File: src/rtl/cpu_pkg.sv
// cpu_pkg
// Shared definitions for the fourbee control unit: sequencer states,
// instruction class and branch condition codes, the HALT immediate and
// the bit positions of each field inside a 12-bit instruction word.
package cpu_pkg;

    typedef enum logic [2:0] {
        ST_IDLE,
        ST_FETCH,
        ST_DECODE,
        ST_EXEC,
        ST_WB,
        ST_HALT
    } state_t;

    localparam logic [1:0] CLS_ALU = 2'b00;
    localparam logic [1:0] CLS_LDI = 2'b01;
    localparam logic [1:0] CLS_BR  = 2'b10;
    localparam logic [1:0] CLS_SYS = 2'b11;

    localparam logic [1:0] COND_ALWAYS = 2'b00;
    localparam logic [1:0] COND_Z      = 2'b01;
    localparam logic [1:0] COND_N      = 2'b10;
    localparam logic [1:0] COND_NZ     = 2'b11;

    localparam logic [3:0] IMM_HALT = 4'b0000;

    localparam int CLS_HI = 11;
    localparam int CLS_LO = 10;
    localparam int IMM_HI = 9;
    localparam int IMM_LO = 6;
    localparam int RD_HI  = 5;
    localparam int RD_LO  = 4;
    localparam int RS_HI  = 3;
    localparam int RS_LO  = 2;

    // Branch resolution against the architectural z/n flags.
    function automatic logic condTaken(input logic [1:0] cond,
                                       input logic z,
                                       input logic n);
        case (cond)
            COND_ALWAYS: return 1'b1;
            COND_Z:      return z;
            COND_N:      return n;
            COND_NZ:     return !z;
            default:     return 1'b0;
        endcase
    endfunction

endpackage

File: src/rtl/regfile4x4.sv
// regfile4x4
// Four 4-bit general registers with two combinational read ports for
// the ALU operands, a combinational debug read port and one synchronous
// write port. Synchronous active-high reset clears every register; it
// takes priority over a write in the same cycle.
// Ports:
//   clk, rst               clock and synchronous reset
//   i_raddrA / o_rdataA    operand x read port
//   i_raddrB / o_rdataB    operand y read port
//   i_dbgSel / o_dbgData   debug read port
//   i_we, i_waddr, i_wdata write port
module regfile4x4 (
    input  logic       clk,
    input  logic       rst,
    input  logic [1:0] i_raddrA,
    output logic [3:0] o_rdataA,
    input  logic [1:0] i_raddrB,
    output logic [3:0] o_rdataB,
    input  logic [1:0] i_dbgSel,
    output logic [3:0] o_dbgData,
    input  logic       i_we,
    input  logic [1:0] i_waddr,
    input  logic [3:0] i_wdata
);

    logic [3:0] r_regs [4];

    // Register storage: reset wins, so a write that lands in a reset
    // cycle is discarded.
    always_ff @(posedge clk) begin
        if (rst) begin
            for (int i = 0; i < 4; i++) begin
                r_regs[i] <= 4'd0;
            end
        end else if (i_we) begin
            r_regs[i_waddr] <= i_wdata;
        end
    end

    assign o_rdataA  = r_regs[i_raddrA];
    assign o_rdataB  = r_regs[i_raddrB];
    assign o_dbgData = r_regs[i_dbgSel];

endmodule

File: src/rtl/cpu_ctrl.sv
// cpu_ctrl
// Multi-cycle control unit of the fourbee CPU. Fetches 12-bit
// instructions from a synchronous ROM, sequences the external registered
// ALU, keeps pc, ir, z/n flags and (via regfile4x4) the four registers.
// Ports:
//   clk, rst        clock, synchronous active-high reset
//   run             execute enable, sampled at instruction boundaries
//   imem_*          program ROM address / enable / data (data one cycle late)
//   alu_op/rx/ry    ALU opcode and operands, non-zero only in EXEC
//   alu_out/z/n     registered ALU result and flags
//   halted, retire  status: HALT reached, instruction-complete pulse
//   pc              program counter
//   dbg_sel/data    combinational register readback
module cpu_ctrl
    import cpu_pkg::*;
#(
    parameter int PC_W = 4
) (
    input  logic            clk,
    input  logic            rst,
    input  logic            run,
    output logic [PC_W-1:0] imem_addr,
    output logic            imem_en,
    input  logic [11:0]     imem_data,
    output logic [3:0]      alu_op,
    output logic [3:0]      alu_rx,
    output logic [3:0]      alu_ry,
    input  logic [3:0]      alu_out,
    input  logic            alu_z,
    input  logic            alu_n,
    output logic            halted,
    output logic            retire,
    output logic [PC_W-1:0] pc,
    input  logic [1:0]      dbg_sel,
    output logic [3:0]      dbg_data
);

    state_t          r_state;
    logic [PC_W-1:0] r_pc;
    logic [11:0]     r_ir;
    logic            r_z;
    logic            r_n;
    logic            r_imemEn;
    logic [3:0]      r_aluOp;
    logic [3:0]      r_aluRx;
    logic [3:0]      r_aluRy;
    logic            r_halted;
    logic            r_retire;

    logic [1:0]      w_irCls;
    logic [3:0]      w_irImm;
    logic [1:0]      w_irRd;
    logic [1:0]      w_dataCls;
    logic [3:0]      w_dataImm;
    logic [3:0]      w_rdataA;
    logic [3:0]      w_rdataB;
    logic            w_we;
    logic [3:0]      w_wdata;
    logic [PC_W-1:0] w_pcNext;
    logic            w_unused;

    assign w_irCls   = r_ir[CLS_HI:CLS_LO];
    assign w_irImm   = r_ir[IMM_HI:IMM_LO];
    assign w_irRd    = r_ir[RD_HI:RD_LO];
    assign w_dataCls = imem_data[CLS_HI:CLS_LO];
    assign w_dataImm = imem_data[IMM_HI:IMM_LO];
    assign w_unused  = ^r_ir[RS_HI:0];

    // Operands are read in DECODE straight from the ROM word so they can
    // be registered onto the ALU inputs for EXEC. Writes come from LDI in
    // EXEC (immediate) or from WB (ALU result).
    assign w_we    = ((r_state == ST_EXEC) && (w_irCls == CLS_LDI)) || (r_state == ST_WB);
    assign w_wdata = (r_state == ST_WB) ? alu_out : w_irImm;

    regfile4x4 u_regfile (
        .clk       (clk),
        .rst       (rst),
        .i_raddrA  (imem_data[RD_HI:RD_LO]),
        .o_rdataA  (w_rdataA),
        .i_raddrB  (imem_data[RS_HI:RS_LO]),
        .o_rdataB  (w_rdataB),
        .i_dbgSel  (dbg_sel),
        .o_dbgData (dbg_data),
        .i_we      (w_we),
        .i_waddr   (w_irRd),
        .i_wdata   (w_wdata)
    );

    // Next pc on completion: a taken branch loads the zero-extended
    // immediate, everything else steps by one and wraps naturally.
    always_comb begin
        w_pcNext = r_pc + PC_W'(1);
        if ((w_irCls == CLS_BR) && condTaken(w_irRd, r_z, r_n)) begin
            w_pcNext = PC_W'(w_irImm);
        end
    end

    // Sequencer. All outputs are registered, so each is set on the edge
    // that enters the state where it must be visible: imem_en on entry to
    // FETCH, ALU operands on entry to EXEC, retire on entry to the
    // completing state (EXEC for single-step classes, WB for ALU).
    always_ff @(posedge clk) begin
        if (rst) begin
            r_state  <= ST_IDLE;
            r_pc     <= '0;
            r_ir     <= 12'd0;
            r_z      <= 1'b0;
            r_n      <= 1'b0;
            r_imemEn <= 1'b0;
            r_aluOp  <= 4'd0;
            r_aluRx  <= 4'd0;
            r_aluRy  <= 4'd0;
            r_halted <= 1'b0;
            r_retire <= 1'b0;
        end else begin
            r_retire <= 1'b0;
            case (r_state)
                ST_IDLE: begin
                    if (run) begin
                        r_state  <= ST_FETCH;
                        r_imemEn <= 1'b1;
                    end
                end
                ST_FETCH: begin
                    r_imemEn <= 1'b0;
                    r_state  <= ST_DECODE;
                end
                ST_DECODE: begin
                    r_ir    <= imem_data;
                    r_state <= ST_EXEC;
                    if (w_dataCls == CLS_ALU) begin
                        r_aluOp <= w_dataImm;
                        r_aluRx <= w_rdataA;
                        r_aluRy <= w_rdataB;
                    end else begin
                        r_retire <= 1'b1;
                    end
                end
                ST_EXEC: begin
                    if (w_irCls == CLS_ALU) begin
                        r_aluOp  <= 4'd0;
                        r_aluRx  <= 4'd0;
                        r_aluRy  <= 4'd0;
                        r_retire <= 1'b1;
                        r_state  <= ST_WB;
                    end else if ((w_irCls == CLS_SYS) && (w_irImm == IMM_HALT)) begin
                        r_halted <= 1'b1;
                        r_state  <= ST_HALT;
                    end else begin
                        r_pc     <= w_pcNext;
                        r_imemEn <= run;
                        r_state  <= run ? ST_FETCH : ST_IDLE;
                    end
                end
                ST_WB: begin
                    r_z      <= alu_z;
                    r_n      <= alu_n;
                    r_pc     <= w_pcNext;
                    r_imemEn <= run;
                    r_state  <= run ? ST_FETCH : ST_IDLE;
                end
                default: begin
                    r_state <= ST_HALT;
                end
            endcase
        end
    end

    assign imem_addr = r_pc;
    assign imem_en   = r_imemEn;
    assign alu_op    = r_aluOp;
    assign alu_rx    = r_aluRx;
    assign alu_ry    = r_aluRy;
    assign halted    = r_halted;
    assign retire    = r_retire;
    assign pc        = r_pc;

endmodule

File: config.mk
export PLATFORM = ihp-sg13g2
export DESIGN_NAME = cpu_ctrl
export DESIGN_NICKNAME = d
export VERILOG_FILES = /design/src/rtl/cpu_pkg.sv /design/src/rtl/regfile4x4.sv /design/src/rtl/cpu_ctrl.sv
export SDC_FILE = /design/constraint.sdc
export NUM_CORES = 1
export LEC_CHECK = 0
export BUFFER_PORTS_ARGS = -buffer_cell sg13g2_buf_4
export CORE_MARGIN = 20
export CORE_UTILIZATION = 31
export DETAILED_ROUTE_END_ITERATION = 12
export MAX_ROUTING_LAYER = Metal4
export PLACE_DENSITY = 0.49
export SKIP_CTS_REPAIR_TIMING = 1
export SLEW_MARGIN = 15
export SYNTH_ARGS = -nofsm -noshare
export SYNTH_HDL_FRONTEND = slang
export SYNTH_SLANG_ARGS = --single-unit
export TNS_END_PERCENT = 5
File: constraint.sdc
create_clock -name clk -period 1.3 [get_ports clk]
set_clock_uncertainty 0.2 [all_clocks]
set_input_delay 0.065 -clock clk [delete_from_list [all_inputs] [get_ports clk]]
set_output_delay 0.065 -clock clk [all_outputs]
set_load 0.1 [all_outputs]
After elaboration in Yosys (flattened, before gate mapping). Memories as Yosys holds them, arrays and structs flattened. Index checks and enable logic that the tools add are counted.

Add/sub/neg operators: 1. Equal/unequal tests: 15. Muxes and demuxes: 33. Bitwise operators: 1. Reduce and logical (&&, ||, !) cells: 18.

Operator list (number): 4-bit 2-to-1 mux (9); 4-bit case mux with 2 select lines (4); 3-bit case mux with 5 select lines (1); 1-bit 2-to-1 mux (12); 3-bit 2-to-1 mux (3); 3-bit AND reduction (3); 2-bit equality test, second input constant (4); 2-bit != test, second input constant (4); 1-bit case mux with 4 select lines (2); 3-bit by 2-bit equality test with 1-bit output, second input constant (2); 2-bit zero test (3); 4-bit by 1-bit adder with 4-bit output, second input constant (1); 2-bit by 1-bit equality test with 1-bit output, second input constant (2); 4-bit zero test (1); 4-bit AND reduction (1); 2-bit nonzero test (2); 4-bit nonzero test (1); 4-bit OR reduction (1); 3-bit by 1-bit equality test with 1-bit output, second input constant (1); 3-bit equality test, second input constant (1); 1-bit logical AND (3); 3-bit zero test (1); 2-bit 2-to-1 mux (1); 2-bit by 1-bit != test with 1-bit output, second input constant (1); other kinds (4) (4).

Register bits: 36. Bits in writable memories: 16. Bits of input ports: 23. Output and inout port bits: 27. Word-level logic and storage cells: 80. Memories kept: 1.

Memory list: u_regfile.r_regs (depth 4, width 4, read ports 3, clocked after memory_dff 0, wr ports 4, line regfile4x4.sv:26) `logic [3:0] r_regs [4];`.

Logic depth before layout (Yosys ltp). Gate-level depths: netlist (run 1).

Word-level depth: 8. Mapped depth: 7. Mapped depth without buffers: 5.

Cells and area by module. Synthesis (run 1) repeated with hierarchy kept, for this count alone.

Cells, all modules: 267. Area total of the unflattened synthesis: 4922.0 µm².

By module, submodules not included: cpu_ctrl (times used 1, cells each 187, area each 3103.9 µm², seq. area each 1567.6 µm²); regfile4x4 (times used 1, cells each 80, area each 1818.0 µm², seq. area each 783.8 µm²).

Least setup slack after synthesis (run 1). No wires, ideal clock.

Kind: register to register. From: reg r_state[1]. To: mem u_regfile.r_regs[1][1]. Library setup time: 0.118 ns. Data arrival time: 1.017 ns. Required time: 0.982 ns. Path slack: -0.035 ns. Stages on the path, launching flop included: 7. Path buffers: 1. Period minus slack after synthesis: 1.335 ns. Cell sequence: dfrbpq_1 -> buf_8 -> nor2b_2 -> nand4_1 -> a21oi_2 -> nand3b_1 -> mux2_1.

RTL lines: from (decl) (line cpu_ctrl.sv:38) `state_t r_state;`; from (signal assigned) (line cpu_ctrl.sv:152) `r_state <= run ? ST_FETCH : ST_IDLE;`; from (signal assigned) (line cpu_ctrl.sv:160) `r_state <= run ? ST_FETCH : ST_IDLE;`; to (decl) (line regfile4x4.sv:26).

Worst setup path after layout (run 1).
From: in rst. To: reg r_ir[11].

RTL lines: from (decl) (line cpu_ctrl.sv:20) `input logic rst,`; to (signal assigned) (line cpu_ctrl.sv:129) `r_ir <= imem_data;`; to (decl) (line cpu_ctrl.sv:40) `logic [11:0] r_ir;`.

No word-level cell between the ends.

==> results_dict.tcl, run 1 <==
set metrics [dict create \
    wirelength_microns 9710 \
    cts_tree "done" \
    cts.sinks 48 \
    htree_levels 3 \
    synthFlopType "dfrbpq_1" \
    avgSynthCellArea_sq_um 18.1 \
    dpl_worst_slack_ns 0.00731 \
    arrival_ns 1.21 \
    routedWlPerCell_microns 23.6 \
    detail_route.drc_violations 0 \
    cts-root-buf "buf_4" \
    ys_ff_latch 48 \
    dieArea_sq_um 26700 \
    synth_top_cell_by_area "dfrbpq_1" \
    track_usage_pct 6.83 \
    nets 437 \
    grt_first_pass_wirelength_microns 14600 \
    slew_viol_final 0 \
    gp_congestion 0.596 \
    layout_min_cycle_time_ns 1.31 \
    final_cells 412 \
    worst_pin_slew_ns 0.220 \
    drive_above_1_share_pct 20.6 \
    rsz0062_at_grt "true" \
    clock_path_buffers 2 \
    synthTopCellsByCount "48 x dfrbpq_1, 29 x nand2_1, 24 x nor2_1" \
    avgViaCountPerCell 5.39 \
    postRouteAntennaNets 0 \
    yosysMostFrequentCell "dfrbpq_1" \
    seq_area_frac_synth_pct 49.9 \
    setup_slack_ns -0.00542 \
    final_hold_viol_count 1 \
    drtIter0Drc 84 \
    fin_crit_sh_pct 100 \
    ys_warn_count 1 \
    drv_fanout 0 \
    path_clk_slew_ns 0.05 \
    peakVddDrop_mv 4.16 \
    cp_max_fo 7 \
    wl_metal3_microns 4710 \
    dr.max_layer_used "Metal4" \
    io_pins 50 \
    setup_viol 2 \
    critPathCaptureType "flip-flop" \
    area_growth_pct 39.7 \
    path_cells "buf_4, dlygate4sd3_1, buf_1, dlygate4sd3_1, a21oi_1" \
    fill_cells 871 \
    timing.setup.tns_ns -0.00589 \
    hold_ws_ns -0.00258 \
    crit_required_ns 1.21 \
    synth_cells 260 \
    grt_pass1_vias 2352 \
    die_h_microns 163 \
    grt_max_degree 9 \
    hold_path.class "in2reg" \
    max_stage_delay_ns 0.46 \
    start_kind "primary input" \
    grt_overflow 0 \
    synth_top_cells_by_area "dfrbpq_1 50%, mux4_1 9.7%, mux2_1 6.2%" \
    path_common_cell "dlygate4sd3_1" \
    crit_type "in2reg" \
    p_leak_uw 0.528 \
    start_util_pct 32.7 \
    core_sq_um 14400 \
    ff2ff_path_depth 7 \
    dp.final_hpwl_microns 7540 \
    n_antenna_cell 0 \
    outcome "complete, but fails checks" \
    path_buf_inv 4 \
    crit_family "buffers and inverters" \
    relSlewSlack_pct 91.2 \
    cp-endpoint "r_ir[11]$_SDFFE_PP0P_" \
    grt_antenna_before_repair 0 \
    drtPass1Iterations 4 \
    netlist_area_sq_um 4710 \
    taps 0 \
    fp-row-count 31 \
    vias 2219 \
    crit_slowest_cell "dlygate4sd3_1" \
    yosysTopAreaCellShare_pct 49.9 \
    timing.fmax_mhz 766 \
    power.density_nw_per_um2 473 \
    violations "negative hold slack, negative setup slack" \
    r2r_setup_slack_ns 0.01 \
    crit_start "rst" \
    drv_cap 0 \
    place_inst 376 \
    portBuffers 47 \
    ys_types 29 \
    cts_made_buffers 9 \
    clk_latency_ns 0.23 \
    rr_startpoint "r_state[1]$_SDFFE_PP0P_" \
    rr_endpoint "u_regfile.r_regs[1][2]$_SDFFCE_PN0P_" \
    final_util_pct 45.7 \
    die_x_microns 163 \
    route.layer.metal2.wl_microns 4850 \
    cp.depth 5 \
    wl_metal4_microns 149 \
]
[cell usage in the layout (no fill, tap or decap), drive strengths merged, types with 2 or more instances in the layout]
| cell type | n |
|---|---|
| a221oi | 3 |
| and2 | 4 |
| nor2 | 24 |
| nand2 | 30 |
| o21ai | 12 |
| mux4 | 12 |
| xnor2 | 2 |
| nand3 | 4 |
| nor4 | 3 |
| dfrbpq | 48 |
| a22oi | 12 |
| inv | 7 |
| dlygate4sd3 | 25 |
| buf | 99 |
| tiehi | 48 |
| nand2b | 6 |
| nor2b | 20 |
| a21oi | 22 |
| mux2 | 16 |
| nor3 | 10 |
[cells by family (layout without fill, tap and decap cells)]
| family | after synthesis | count (layout) | synth area share, % |
|---|---|---|---|
| simple gates | 105 | 105 | 18.6 |
| compound gates | 50 | 50 | 10.6 |
| flops | 48 | 48 | 49.9 |
| mux | 28 | 28 | 15.9 |
| buf+inv | 26 | 131 | 4.20 |
| xor+xnor | 2 | 2 | 0.616 |
| other cells | 1 | 48 | 0.154 |
[state kept, by name (all words and copies together), names as in the netlist, 3 cells and up]
signal            cells
r_state               3
alu_ry                4
alu_rx                4
alu_op                4
imem_addr             4
r_ir                  8
u_regfile.r_regs     16
[routing by layer]
layer | vias up | track usage [%]
Metal5 | - | -
Metal4 | 0 | 0
Metal3 | 28 | 8.93
Metal2 | 964 | 10.9
Metal1 | 1227 | -
[power breakdown]
| group | switching [uW] | internal (uW) |
|---|---|---|
| Combinational | 232 | 221 |
| Sequential | 25.0 | 2050 |
| Clock | 325 | 255 |
| Total | 582 | 2530 |
[through the flow]
stage | total power (uW) | area (sq um)
floorplan | 2350 | 5050
global placement | 2490 | 5960
detailed placement | 2490 | 5960
CTS | 3070 | 6090
global route | 3230 | 6580
finish | 3110 | 6580
[area by class of cell]
class	instances	area, sq um	share of cell area [%]
inverter	7	38.1	0.579
tie	48	348	5.29
multi-input combinational	185	2200	33.4
timing repair buffer	115	1510	22.9
clock buffer	9	131	1.99
sequential	48	2360	35.8
[worst min-delay path: stages]
cell,delay (ns)
buf_4,0.06
mux2_1,0.17
nor2b_1,0.07
nor3_1,0.04
[worst min-delay path by stage]
stage	cells past startpoint	startpoint	to
3_3_place_gp	3	alu_n	r_n$_SDFFE_PP0P_
3_5_place_dp	3	alu_z	r_z$_SDFFE_PP0P_
4_1_cts	3	alu_n	r_n$_SDFFE_PP0P_
5_1_grt	4	imem_data[2]	alu_ry[1]$_SDFFE_PP0P_
6_report	4	alu_out[2]	u_regfile.r_regs[3][2]$_DFFE_PP_
2_1_floorplan	2	imem_data[10]	r_ir[10]$_SDFFE_PP0P_
Power figures use the tool's default switching activity.
==> run 2, diff against run 1 <==
--- a/config.mk
+++ b/config.mk
@@ -7,4 +7,5 @@
 export LEC_CHECK = 0
 export BUFFER_PORTS_ARGS = -buffer_cell sg13g2_buf_4
+export CORE_ASPECT_RATIO = 0.75
 export CORE_MARGIN = 20
 export CORE_UTILIZATION = 31
@@ -13,4 +14,5 @@
 export PLACE_DENSITY = 0.49
 export SKIP_CTS_REPAIR_TIMING = 1
+export SKIP_LAST_GASP = 1
 export SLEW_MARGIN = 15
 export SYNTH_ARGS = -nofsm -noshare
--- a/constraint.sdc
+++ b/constraint.sdc
@@ -3,3 +3,3 @@
 set_input_delay 0.065 -clock clk [delete_from_list [all_inputs] [get_ports clk]]
 set_output_delay 0.065 -clock clk [all_outputs]
-set_load 0.1 [all_outputs]
+set_load 0.02 [all_outputs]
==> run 2 against run 1 <==
Effect of this change: register-to-register slack barely moved; total power rose by 6.8%; sequential power barely moved; the run now ends clean; largest power group unchanged; cell count fell by 2.9%; first-iteration DRC count fell by 23%; hold slack improved by 0.0084 ns; die area rose by 0.38%.
==> results_dict.tcl, run 2 (synthesis results as in run 1) <==
set metrics [dict create \
    grt_max_degree 9 \
    grt_overflow 0 \
    setup_viol 0 \
    postRouteAntennaNets 0 \
    grt_pass1_vias 2400 \
    fp-row-count 27 \
    die_h_microns 147 \
    drtIter0Drc 65 \
    path_common_cell "buf_4" \
    htree_levels 3 \
    critPathCaptureType "flip-flop" \
    peakVddDrop_mv 20.5 \
    io_pins 50 \
    final_cell_mix "51 x buf_4, 48 x tiehi, 45 x dfrbpq_1" \
    die_x_microns 182 \
    nets 425 \
    routedWlPerCell_microns 24.0 \
    post_dp_cell_area_sq_um 5950 \
    power.internal_uw 2750 \
    crit_slowest_cell "dfrbpq_2" \
    clk_latency_ns 0.17 \
    dieArea_sq_um 26800 \
    vias 2177 \
    timing.fmax_mhz 772 \
    cts_tree "done" \
    portBuffers 47 \
    cts-root-buf "buf_8" \
    start_util_pct 32.5 \
    setup_slack_ns 0.00438 \
    path_cells "nor2b_2, nand4_1, buf_4, a21oi_2, nand3b_1, buf_4, mux2_1" \
    r2r_setup_slack_ns 0.004 \
    max_stage_delay_ns 0.20 \
    dp.final_hpwl_microns 7840 \
    hold_path.class "in2reg" \
    drv_fanout 0 \
    start_kind "flip-flop" \
    worst_pin_slew_ns 0.195 \
    grt_antenna_before_repair 0 \
    arrival_ns 1.15 \
    n_antenna_cell 0 \
    drtPass1Iterations 4 \
    final_util_pct 44.0 \
    fin_area_sq_um 6380 \
    top_register "u_regfile.r_regs" \
    outcome "finished, final reports clean" \
    fin_crit_sh_pct 99.7 \
    slew_viol_final 0 \
    path_clk_slew_ns 0.03 \
    p_leak_uw 0.538 \
    hold_ws_ns 0.00585 \
    p_switching_uw 570 \
    drv_cap 0 \
    relSlewSlack_pct 92.2 \
    final_common_cell "buf_4" \
    clockPowerShare_pct 26.2 \
    wirelength_microns 9610 \
    seqPwrFrac_pct 62.8 \
    drive_above_1_share_pct 19.3 \
    detail_route.drc_violations 0 \
    cts.sinks 48 \
    cp_max_fo 4 \
    core_sq_um 14500 \
    track_usage_pct 6.87 \
    power.density_nw_per_um2 521 \
    p_sw_share_pct 17.2 \
    cts_made_buffers 9 \
    timing.setup.tns_ns 0 \
    top_regs "u_regfile.r_regs: 16 flops, r_ir: 8 flops" \
    avgViaCountPerCell 5.44 \
    clock_path_buffers 2 \
    dpl_worst_slack_ns -0.0491 \
    area_growth_pct 35.4 \
    gp_congestion 0.588 \
    rsz0062_at_grt "true" \
    crit_type "reg2reg" \
    crit_required_ns 1.15 \
    taps 0 \
    final_hold_viol_count 0 \
    layout_min_cycle_time_ns 1.30 \
    grt_first_pass_wirelength_microns 14900 \
    power_frac_comb_pct 11.0 \
    largest_reg_flops 16 \
]
## run 2: area by class of cell
class / count / area (sq um)
multi-input combinational: 185 / 2170
sequential: 48 / 2360
timing repair buffer: 103 / 1260
inverter: 7 / 38.1
clock buffer: 9 / 212
tie: 48 / 348
fill: 907 / 8120
## run 2: metal layers
| metal | global-route usage, % | up-vias | routed length [microns] |
|---|---|---|---|
| Metal1 | - | 1202 | - |
| Metal2 | 10.6 | 973 | 4620 |
| Metal3 | 9.27 | 2 | 4990 |
| Metal4 | 0 | 0 | 5 |
| Metal5 | - | - | 0 |
## run 2: through the flow
| stage | instances | total power (uW) |
|---|---|---|
| after floorplan | 307 | 2310 |
| after global placement | 379 | 2440 |
| after detailed placement | 379 | 2440 |
| after CTS | 388 | 3330 |
| after global routing | 400 | 3440 |
| final | 400 | 3320 |
## run 2: power groups by stage
| stage | combinational, uW | sequential, uW | clock, uW |
|---|---|---|---|
| 6_report | 367 | 2090 | 870 |
| 2_1_floorplan | 211 | 2100 | 0 |
| 5_1_grt | 406 | 2090 | 943 |
| 3_3_place_gp | 340 | 2100 | 0 |
| 4_1_cts | 342 | 2080 | 905 |
| 3_5_place_dp | 341 | 2100 | 0 |
## run 2: critical path: cells and delay by family (launching register included)
kind / cells / cell delay, ns
simple gates: 3 / 0.33
flops: 1 / 0.20
buf+inv: 2 / 0.21
compound gates: 1 / 0.09
mux: 1 / 0.13
## run 2: path summary, 6_finish.rpt
path,start,to,cells after the start
hold reg to reg,halted$_SDFFE_PP0P_,halted$_SDFFE_PP0P_,2
hold / removal,imem_data[3],alu_ry[0]$_SDFFE_PP0P_,4
setup reg to reg,r_state[1]$_SDFFE_PP0P_,u_regfile.r_regs[1][1]$_SDFFCE_PN0P_,7
setup / recovery,r_state[1]$_SDFFE_PP0P_,u_regfile.r_regs[1][1]$_SDFFCE_PN0P_,7
==> run 3, diff against run 2 <==
Settings changed: PLACE_DENSITY 0.49 to default.
==> run 3 against run 2 <==
Effect of this change: register-to-register slack barely moved; cell area shrank 0.14%; highest routed layer unchanged; utilization shrank 0.063 points; global-route usage down 0.16 points; maximum frequency rose by 0.13%; combinational power fell by 2%; total power is essentially flat.
==> results_dict.tcl, run 3 (synthesis results as in run 1) <==
set metrics [dict create \
    taps 0 \
    io_pins 50 \
    slew_viol_final 0 \
    max_stage_delay_ns 0.26 \
    path_clk_slew_ns 0.03 \
    dpl_worst_slack_ns -0.0140 \
    track_usage_pct 6.71 \
    route.layer.metal2.wl_microns 4930 \
    power.density_nw_per_um2 522 \
    htree_levels 3 \
    die_x_microns 182 \
    postRouteAntennaNets 0 \
    crit_slowest_cell "dfrbpq_1" \
    largest_reg_flops 16 \
    die_h_microns 147 \
    drv_fanout 0 \
    grt_antenna_before_repair 0 \
    cts_tree "done" \
    grt_overflow 0 \
    peakVddDrop_mv 10.7 \
    dieArea_sq_um 26800 \
    grt_pass1_vias 2304 \
    rsz0062_at_grt "true" \
    clk_latency_ns 0.17 \
    path_cells "nand2b_1, or4_1, buf_1, a221oi_1, a21oi_1, a21oi_1" \
    nets 420 \
    drv_cap 0 \
    drtIter0Drc 127 \
    wirelength_microns 9630 \
    final_common_cell "buf_4" \
    gp_congestion 0.606 \
    avgViaCountPerCell 5.58 \
    setup_slack_ns 0.00611 \
    cp_max_fo 6 \
    critPathCaptureType "flip-flop" \
    crit_type "reg2reg" \
    p_leak_uw 0.543 \
    grt_max_degree 9 \
    path_common_cell "a21oi_1" \
    start_kind "flip-flop" \
    wl_metal4_microns 68 \
    area_growth_pct 35.2 \
    setup_viol 0 \
    relSlewSlack_pct 93.0 \
    cts-root-buf "buf_8" \
    top_register "u_regfile.r_regs" \
    outcome "finished, final reports clean" \
    top_regs "u_regfile.r_regs: 16 flops, r_ir: 8 flops" \
    fin_crit_sh_pct 99.5 \
    final_hold_viol_count 0 \
    routedWlPerCell_microns 24.4 \
    worst_pin_slew_ns 0.177 \
    arrival_ns 1.15 \
    portBuffers 47 \
    cts_made_buffers 9 \
    dp.final_hpwl_microns 7500 \
    timing.setup.tns_ns 0 \
    layout_min_cycle_time_ns 1.29 \
    wl_metal3_microns 4630 \
    fp-row-count 27 \
    start_util_pct 32.5 \
    vias 2203 \
    hold_path.class "in2reg" \
    n_antenna_cell 0 \
    grt_first_pass_wirelength_microns 14700 \
    detail_route.drc_violations 0 \
    core_sq_um 14500 \
    cts.sinks 48 \
    crit_required_ns 1.15 \
    drive_above_1_share_pct 20.0 \
    final_cell_mix "51 x buf_4, 48 x tiehi, 46 x dfrbpq_1" \
    clock_path_buffers 2 \
    dr.max_layer_used "Metal4" \
    timing.fmax_mhz 773 \
    drtPass1Iterations 4 \
]
## run 3: area by class of cell
type	count	area (sq um)
fillers	882	8130
repair buffers	98	1210
flip-flops and latches	48	2360
clock buffers	9	212
multi-input cells	185	2200
inverters	7	38.1
tie cells	48	348
## run 3: metrics by stage
stage	std cells	total power (uW)	hold slack (ns)	instance area (sq um)	utilization, %
after floorplan	307	2310	-0.0292	5050	-
final	395	3320	0.0101	6370	43.9
after global placement	371	2420	0.0377	5880	40.6
after CTS	380	3300	-0.157	6090	42.0
after global routing	395	3430	0.0314	6370	43.9
after detailed placement	371	2430	0.0373	5880	40.6
## run 3: final timing paths
check / start / end / slack [ns] / cells past startpoint
max: r_ir[11]$_SDFFE_PP0P_ / imem_addr[0]$_SDFFE_PP0P_ / 0.006 / 6
min: imem_data[3] / alu_ry[0]$_SDFFE_PP0P_ / 0.01 / 4
max reg2reg: r_ir[11]$_SDFFE_PP0P_ / imem_addr[0]$_SDFFE_PP0P_ / 0.006 / 6
min reg2reg: halted$_SDFFE_PP0P_ / halted$_SDFFE_PP0P_ / 0.10 / 2
## run 3: layer usage
layer / GRT usage, % / up-vias
Metal1: - / 1193
Metal2: 11.1 / 979
Metal3: 8.48 / 31
Metal4: 0 / 0
Metal5: - / -
## run 3: worst max-delay path: cells and delay by family, from the launching register on
kind / cells / cell delay (ns)
AOI/OAI and AO/OA: 3 / 0.25
buffers and inverters: 1 / 0.10
DFF: 1 / 0.26
and+or+nand+nor: 2 / 0.37
## run 3: power by group
part	total [uW]	internal [uW]	switching [uW]
clock	876	509	367
sequential	2090	2060	29.7
combinational	359	177	182
total	3320	2750	578
